--- config.mk ---
export PLATFORM = asap7
export DESIGN_NAME = pipeline_stall_controller
export DESIGN_NICKNAME = d
export VERILOG_FILES = /design/src/rtl/pipe_ctrl_pkg.sv /design/src/rtl/sat_counter.sv /design/src/rtl/pipeline_stall_controller.sv
export SDC_FILE = /design/constraint.sdc
export NUM_CORES = 1
export LEC_CHECK = 0
export ABC_CLOCK_PERIOD_IN_PS = 730
export BUFFER_PORTS_ARGS = -buffer_cell BUFx2_ASAP7_75t_R
export CORE_MARGIN = 1.2
export CORE_UTILIZATION = 55
export CORNER = BC
export CTS_BUF_LIST = BUFx4_ASAP7_75t_R BUFx8_ASAP7_75t_R BUFx16f_ASAP7_75t_R
export DETAILED_ROUTE_END_ITERATION = 10
export PLACE_DENSITY = 0.8
export SLEW_MARGIN = 15
export SYNTH_ARGS = -nofsm -noshare
export SYNTH_HDL_FRONTEND = slang
export SYNTH_SLANG_ARGS = --single-unit
export TNS_END_PERCENT = 50
--- constraint.sdc ---
# times in ps, capacitances in fF
create_clock -name clk -period 730 [get_ports clk]
set_input_delay 73 -clock clk [delete_from_list [all_inputs] [get_ports clk]]
set_output_delay 73 -clock clk [all_outputs]
set_load 5 [all_outputs]
--- src/rtl/pipe_ctrl_pkg.sv ---
// Shared definitions for the pipeline stall/flush sequencer: FSM state encoding,
// the NOP instruction loaded by a flush, and a small state classification helper.
package pipe_ctrl_pkg;

  typedef enum logic [1:0] {
    ST_RUN      = 2'd0,
    ST_MEM_WAIT = 2'd1,
    ST_MDU_WAIT = 2'd2,
    ST_ILLEGAL  = 2'd3
  } state_e;

  // addi x0, x0, 0 -- what the datapath writes into a flushed pipeline register
  localparam logic [31:0] NOP_INSN = 32'h0000_0013;

  function automatic logic is_wait_state(input state_e s);
    return (s == ST_MEM_WAIT) || (s == ST_MDU_WAIT);
  endfunction

endpackage

--- src/rtl/sat_counter.sv ---
// Enable-increment counter that sticks at all-ones instead of wrapping.
module sat_counter #(
  parameter int W = 32
) (
  input  logic         clk,
  input  logic         rst_n,
  input  logic         inc,
  output logic [W-1:0] count
);

  always_ff @(posedge clk or negedge rst_n) begin
    if (!rst_n) begin
      count <= '0;
    end else if (inc && (count != {W{1'b1}})) begin
      count <= count + W'(1);
    end
  end

endmodule

--- src/rtl/pipeline_stall_controller.sv ---
// Stall/flush sequencer for the 5-stage RV32I pipeline: merges single-cycle hazards with
// data-memory and MDU waits, drives stage enables/flushes, and keeps perf counters.
module pipeline_stall_controller
  import pipe_ctrl_pkg::*;
#(
  parameter int CNT_W   = 32,
  parameter int TIMEOUT = 1024
) (
  input  logic             clk,
  input  logic             rst_n,
  input  logic             load_use_i,
  input  logic             jal_redirect_i,
  input  logic             ex_redirect_i,
  input  logic             dmem_req_i,
  input  logic             dmem_ready_i,
  input  logic             mdu_start_i,
  input  logic             mdu_done_i,
  output logic             en_pc_o,
  output logic             en_ifid_o,
  output logic             en_idex_o,
  output logic             en_exmem_o,
  output logic             en_memwb_o,
  output logic             flush_ifid_o,
  output logic             flush_idex_o,
  output logic             flush_exmem_o,
  output logic [1:0]       state_o,
  output logic [CNT_W-1:0] stall_cycles_o,
  output logic [CNT_W-1:0] flush_count_o,
  output logic             timeout_o
);

  localparam int WAIT_W = (TIMEOUT > 2) ? $clog2(TIMEOUT) : 1;
  localparam logic [WAIT_W-1:0] WAIT_LAST = WAIT_W'(TIMEOUT - 1);

  state_e            state_q;
  state_e            state_d;
  logic [WAIT_W-1:0] wait_cnt_q;
  logic              timeout_q;
  logic              freeze;
  logic              mdu_hold;

  always_ff @(posedge clk or negedge rst_n) begin
    if (!rst_n) begin
      state_q <= ST_RUN;
    end else begin
      state_q <= state_d;
    end
  end

  // Which wait (if any) owns this cycle; the remaining hazard rows only apply otherwise.
  always_comb begin
    state_d  = ST_RUN;
    freeze   = 1'b0;
    mdu_hold = 1'b0;
    unique case (state_q)
      ST_MEM_WAIT: begin
        if (!dmem_ready_i) begin
          freeze  = 1'b1;
          state_d = ST_MEM_WAIT;
        end else if (mdu_start_i && !mdu_done_i) begin
          mdu_hold = 1'b1;
          state_d  = ST_MDU_WAIT;
        end
      end
      ST_MDU_WAIT: begin
        // MEM carries a bubble while the MDU is busy, so dmem_req_i is irrelevant here
        if (!mdu_done_i) begin
          mdu_hold = 1'b1;
          state_d  = ST_MDU_WAIT;
        end
      end
      default: begin
        if (dmem_req_i && !dmem_ready_i) begin
          freeze  = 1'b1;
          state_d = ST_MEM_WAIT;
        end else if (mdu_start_i && !mdu_done_i) begin
          mdu_hold = 1'b1;
          state_d  = ST_MDU_WAIT;
        end
      end
    endcase
  end

  always_comb begin
    en_pc_o       = 1'b1;
    en_ifid_o     = 1'b1;
    en_idex_o     = 1'b1;
    en_exmem_o    = 1'b1;
    en_memwb_o    = 1'b1;
    flush_ifid_o  = 1'b0;
    flush_idex_o  = 1'b0;
    flush_exmem_o = 1'b0;
    if (freeze) begin
      en_pc_o    = 1'b0;
      en_ifid_o  = 1'b0;
      en_idex_o  = 1'b0;
      en_exmem_o = 1'b0;
      en_memwb_o = 1'b0;
    end else if (mdu_hold) begin
      en_pc_o       = 1'b0;
      en_ifid_o     = 1'b0;
      en_idex_o     = 1'b0;
      flush_exmem_o = 1'b1;
    end else if (ex_redirect_i) begin
      // the ID instruction is wrong-path, so any load-use stall on it is moot
      flush_ifid_o = 1'b1;
      flush_idex_o = 1'b1;
    end else if (load_use_i) begin
      en_pc_o      = 1'b0;
      en_ifid_o    = 1'b0;
      flush_idex_o = 1'b1;
    end else if (jal_redirect_i) begin
      flush_ifid_o = 1'b1;
    end
    if (!rst_n) begin
      en_pc_o       = 1'b0;
      en_ifid_o     = 1'b0;
      en_idex_o     = 1'b0;
      en_exmem_o    = 1'b0;
      en_memwb_o    = 1'b0;
      flush_ifid_o  = 1'b0;
      flush_idex_o  = 1'b0;
      flush_exmem_o = 1'b0;
    end
  end

  // Wait counter parks at TIMEOUT-1 so a very long wait cannot wrap it.
  always_ff @(posedge clk or negedge rst_n) begin
    if (!rst_n) begin
      wait_cnt_q <= '0;
      timeout_q  <= 1'b0;
    end else if (is_wait_state(state_q)) begin
      if (wait_cnt_q != WAIT_LAST) begin
        wait_cnt_q <= wait_cnt_q + WAIT_W'(1);
      end else begin
        timeout_q <= 1'b1;
      end
    end else begin
      wait_cnt_q <= '0;
    end
  end

  sat_counter #(.W(CNT_W)) u_stall_cnt (
    .clk   (clk),
    .rst_n (rst_n),
    .inc   (!en_pc_o),
    .count (stall_cycles_o)
  );

  sat_counter #(.W(CNT_W)) u_flush_cnt (
    .clk   (clk),
    .rst_n (rst_n),
    .inc   (flush_ifid_o),
    .count (flush_count_o)
  );

  assign state_o   = state_q;
  assign timeout_o = timeout_q;

endmodule
# Word-level counts from Yosys, hierarchy flattened
# Index checks and enable logic that the tools add are counted.
[totals]
output_inout_bits = 75
inputBits = 9
word_cells = 63
regBits = 77
[op_classes]
bitwise = 1
muxes = 39
reduce_logical = 9
n_eq_ne = 6
add_sub_neg = 3
[ops]
columns = ["cell", "count"]
rows = [
  ["32-bit by 1-bit adder with 32-bit output, second input constant", 2],
  ["32-bit inequality test, second input constant", 2],
  ["1-bit two-way mux", 30],
  ["10-bit two-way mux", 2],
  ["10-bit by 1-bit adder with 10-bit output, second input constant", 1],
  ["10-bit inequality test, second input constant", 1],
  ["2-bit two-way mux", 4],
  ["1-bit logical AND", 4],
  ["1-bit one-hot mux with 2 select lines", 2],
  ["2-bit one-hot mux with 2 select lines", 1],
  ["1-bit logical NOT", 3],
  ["2-bit by 1-bit equality test with 1-bit output, second input constant", 1],
  ["2-bit equality test, second input constant", 1],
  ["2-bit by 1-bit inequality test with 1-bit output, second input constant", 1],
  ["2-bit AND reduction", 1],
  ["1-bit logical OR", 1],
  ["1-bit inverter", 1],
]

# Depth between registers and ports, before layout
[logic_depth]
depth_word = 10
ltp_mapped = 9
mapped_depth_nobuf = 6

# By module
# From an unflattened synthesis, not the netlist that was laid out.
[hier_totals]
hier_cells = 439
hier_area_um2 = 63.161
[by_module_without_submodules]
columns = ["module", "cells_each", "seq_area_each_um2", "instances", "area_each_um2"]
rows = [
  ["sat_counter", 177, 12.131, 2, 25.661],
  ["pipeline_stall_controller", 85, 4.928, 1, 11.839],
]

# Worst setup path before layout
# Ideal clock, no wire load.
[synth_path]
path_type = "register to register"
start = "reg u_flush_cnt.count[0]"
end = "reg u_flush_cnt.count[10]"
n_path_buf = 2
period_less_slack_ps = 267.6
required_time_ps = 715.3
path_slack_ps = 462.4
setup_time_ps = 14.7
t_arrival_ps = 252.9
path_stages_with_launch = 9
cell_sequence = "DFFASRHQNx1 OR5x2 OR4x1 BUFx6f OR4x2 NAND3x2 BUFx8 OR4x1 XNOR2x2"
[synth_between]
elab_chain_len = 2
word_cells_on_any_way = 3
classes_between = "add/sub: 1; eq/ne: 1; reduce/logical: 1"
[synth_lines]
columns = ["element", "line", "rtl"]
rows = [
  ["start, declared", "sat_counter.sv:8", "output logic [W-1:0] count"],
  ["start signal, assigned", "sat_counter.sv:15", "count <= count + W'(1);"],
  ["branches (longest 2 deep; another with 32-bit by 1-bit adder with 32-bit output)", "-", ""],
]
# Parallel ways; which one is timed is not known.
# A chain may end at the register's enable or synchronous reset.

# Worst setup path after layout
[layout_path]
start = "reg u_flush_cnt.count[0]"
end = "reg u_flush_cnt.count[4]"
# The elaborated chain is that of the path after synthesis.

==> qor.json <==
{
  "fp.dieArea_um2": 166,
  "worstHoldPathType": "input port to asynchronous set/reset pin",
  "grt_start_max_net_pins": 55,
  "hold_bufs_inserted_after_cts": 0,
  "starting_density_of_the_core_pct": 56.4,
  "grt_overflow_total": 0,
  "worstSkewPairLatency_ps": 47,
  "clock_tree.buffer_depth": 2,
  "worst_ep_required_time_ps": 763,
  "layout_commonest_cell": "BUFx2_ASAP7_75t_R",
  "ys_ff_latch": 77,
  "nFillCells": 558,
  "syn2layout_area_growth_pct": 19.5,
  "grt_pass1_vias": 3891,
  "clk_pin_slew_ps": 18,
  "htreeDepth": 3,
  "yosysUniqueCellTypes": 39,
  "syn_inst": 395,
  "port_buffers": 83,
  "holdWs_ps": 38.3,
  "power_leakage_uw": 0.0389,
  "setup_bufs_post_cts": 0,
  "areal_power_density_over_the_cells_nw_per_um2": 6010,
  "clock_skew_after_layout_ps": 3.33,
  "antenna_left": 0,
  "cts_root_buf": "BUFx4_ASAP7_75t_R",
  "setup_viol": 0,
  "core_region_area_um2": 107,
  "route.detailed.wl_per_inst_um": 1.76,
  "proportion_of_synthesized_flip_flops_having_asynchronous_set_or_reset_pct": 100,
  "finalCritPeriodShare_pct": 44.2,
  "synth_warn": 1,
  "multiInputGateArea_um2": 26.4,
  "final_net_count": 563,
  "clock.fmax_mhz": 3100,
  "post-dp-hpwl_um": 858,
  "synth_ff_type": "DFFASRHQNx1_ASAP7_75t_R",
  "tritoncts.num_buffers": 9,
  "max_cap_violations": 0,
  "startpoint_class": "register",
  "global_route_wire_length_before_repair_mm": 1.81,
  "die_h_um": 12.9,
  "layout_common_cells": "83 x BUFx2_ASAP7_75t_R, 77 x INVx1_ASAP7_75t_R, 77 x DFFASRHQNx1_ASAP7_75t_R, 77 x TIEHIx1_ASAP7_75t_R, 36 x XNOR2x2_ASAP7_75t_R",
  "worstSetupEndpointType": "register",
  "crit_type": "register to register",
  "syn_area_per_cell_um2": 0.153,
  "antenna_cells": 0,
  "drt_drc_violations_left": 0,
  "post-route-min-period_ps": 322,
  "clock-sinks": 77,
  "post_cts_resized": 0,
  "ff_latch_area_um2": 29.2,
  "path_max_fanout": 29,
  "worst_slew_margin_rel_pct": 58.5,
  "place.gp.congestion": 0.554,
  "netlist_area_before_placement_um2": 60.4,
  "setup_total_negative_slack_ps": 0,
  "run_status": "finished clean",
  "drtIter0Drc": 145,
  "irDropWorstVdd_v": 0.00240,
  "critical_path_arrival_ps": 355,
  "number_of_vias_after_detailed_routing": 4090,
  "tritoncts_clock_tree": "built",
  "io_pins": 84,
  "chipWidth_um": 12.9,
  "timing_max_transition_violations_final": 0,
  "number_of_core_rows": 38,
  "drt-vias-per-instance": 6.44,
  "worst_pin_slew_ps": 133,
  "final_layout_size_suffix_gt1_share_pct": 35.6,
  "hold_viol_final": 0,
  "totalWireLength_mm": 1.12,
  "global_route.usage.total_pct": 8.41,
  "rsz0062_at_grt": "false",
  "synth_sequential_area_ratio_pct": 48.4,
  "design_power_total_uw": 433,
  "router_iterations_before_antenna_repair": 2
}
## registers in the layout, summed over array words and instances, names as in the netlist
name and flops:
state_o 2, timeout_o 1, wait_cnt_q 10, u_flush_cnt.count 32, u_stall_cnt.count 32
## cells in the mapped netlist, types with 6 or more instances
master | count | area share [%]
XNOR2x2_ASAP7_75t_R | 36 | 9.6
OR4x1_ASAP7_75t_R | 28 | 4.7
INVx1_ASAP7_75t_R | 77 | 5.6
DFFASRHQNx1_ASAP7_75t_R | 77 | 48
OAI21x1_ASAP7_75t_R | 8 | 1.5
BUFx2_ASAP7_75t_R | 7 | 0.85
AND2x2_ASAP7_75t_R | 12 | 1.7
OR3x1_ASAP7_75t_R | 29 | 4.2
OA21x2_ASAP7_75t_R | 12 | 2.0
OR2x2_ASAP7_75t_R | 11 | 1.6
AO21x1_ASAP7_75t_R | 15 | 2.2
NOR2x1_ASAP7_75t_R | 16 | 2.3
OR5x1_ASAP7_75t_R | 6 | 1.2
XOR2x2_ASAP7_75t_R | 6 | 1.6
## stage by stage
stage	instances	instance area [um^2]	setup WS (ps)	utilization, %
final	635	72.1	408	67.5
after global routing	635	72.1	401	67.5
after CTS	635	72.1	408	67.5
after detailed placement	619	70.7	412	66.1
after global placement	619	70.7	415	66.1
after floorplan	471	63.7	462	-
## where the power goes
| part | switching (uW) | total [uW] | internal, uW |
|---|---|---|---|
| Clock | 54.2 | 92.8 | 38.6 |
| Combinational | 90.5 | 157 | 66.5 |
| Sequential | 26.6 | 184 | 157 |
| Total | 171 | 433 | 262 |
## kinds of logic (layout without fill, tap and decap cells)
family / count (synthesis) / count (layout) / share of synthesized area, %
other cells: 1 / 77 / 0.0725
compound gates: 47 / 47 / 8.48
fa+ha+maj: 1 / 1 / 0.217
xor+xnor: 45 / 45 / 12.0
buf+inv: 89 / 177 / 7.83
simple gates: 135 / 135 / 23.0
flops: 77 / 77 / 48.4
## worst paths after layout
path	to	slack, ps	depth (start not counted)	from
max	u_flush_cnt.count[4]	408	6	u_flush_cnt.count[0]
min	state_o[1]	38	1	rst_n
max reg2reg	u_flush_cnt.count[4]	408	6	u_flush_cnt.count[0]
min reg2reg	wait_cnt_q[8]	39	1	wait_cnt_q[9]
max in group asynchronous	u_stall_cnt.count[25]	598	2	rst_n
min in group clk	wait_cnt_q[8]	39	1	wait_cnt_q[9]
## area by class of cell
| class | instances | share of cell area [%] |
|---|---|---|
| inverters | 77 | 4.67 |
| clock inverters | 5 | 0.445 |
| flip-flops and latches | 77 | 40.5 |
| multi-input cells | 228 | 36.6 |
| well taps | 76 | 3.07 |
| repair buffers | 84 | 8.51 |
| tie cells | 77 | 4.67 |
| clock buffers | 11 | 1.56 |
## critical path: stages, from the launching register on
cell                     delay [ps]
DFFASRHQNx1_ASAP7_75t_R          56
OR5x2_ASAP7_75t_R                49
OR4x1_ASAP7_75t_R                48
OR4x2_ASAP7_75t_R                43
NAND3x2_ASAP7_75t_R              53
OR5x1_ASAP7_75t_R                34
XNOR2x2_ASAP7_75t_R              21
## metal layers
metal	track usage (%)	wire length (um)
M7	0	0
M6	0	0
M3	16.6	555
M5	3.20	44
M4	3.39	121
M2	18.3	396
(Power assumes the default switching activity.)
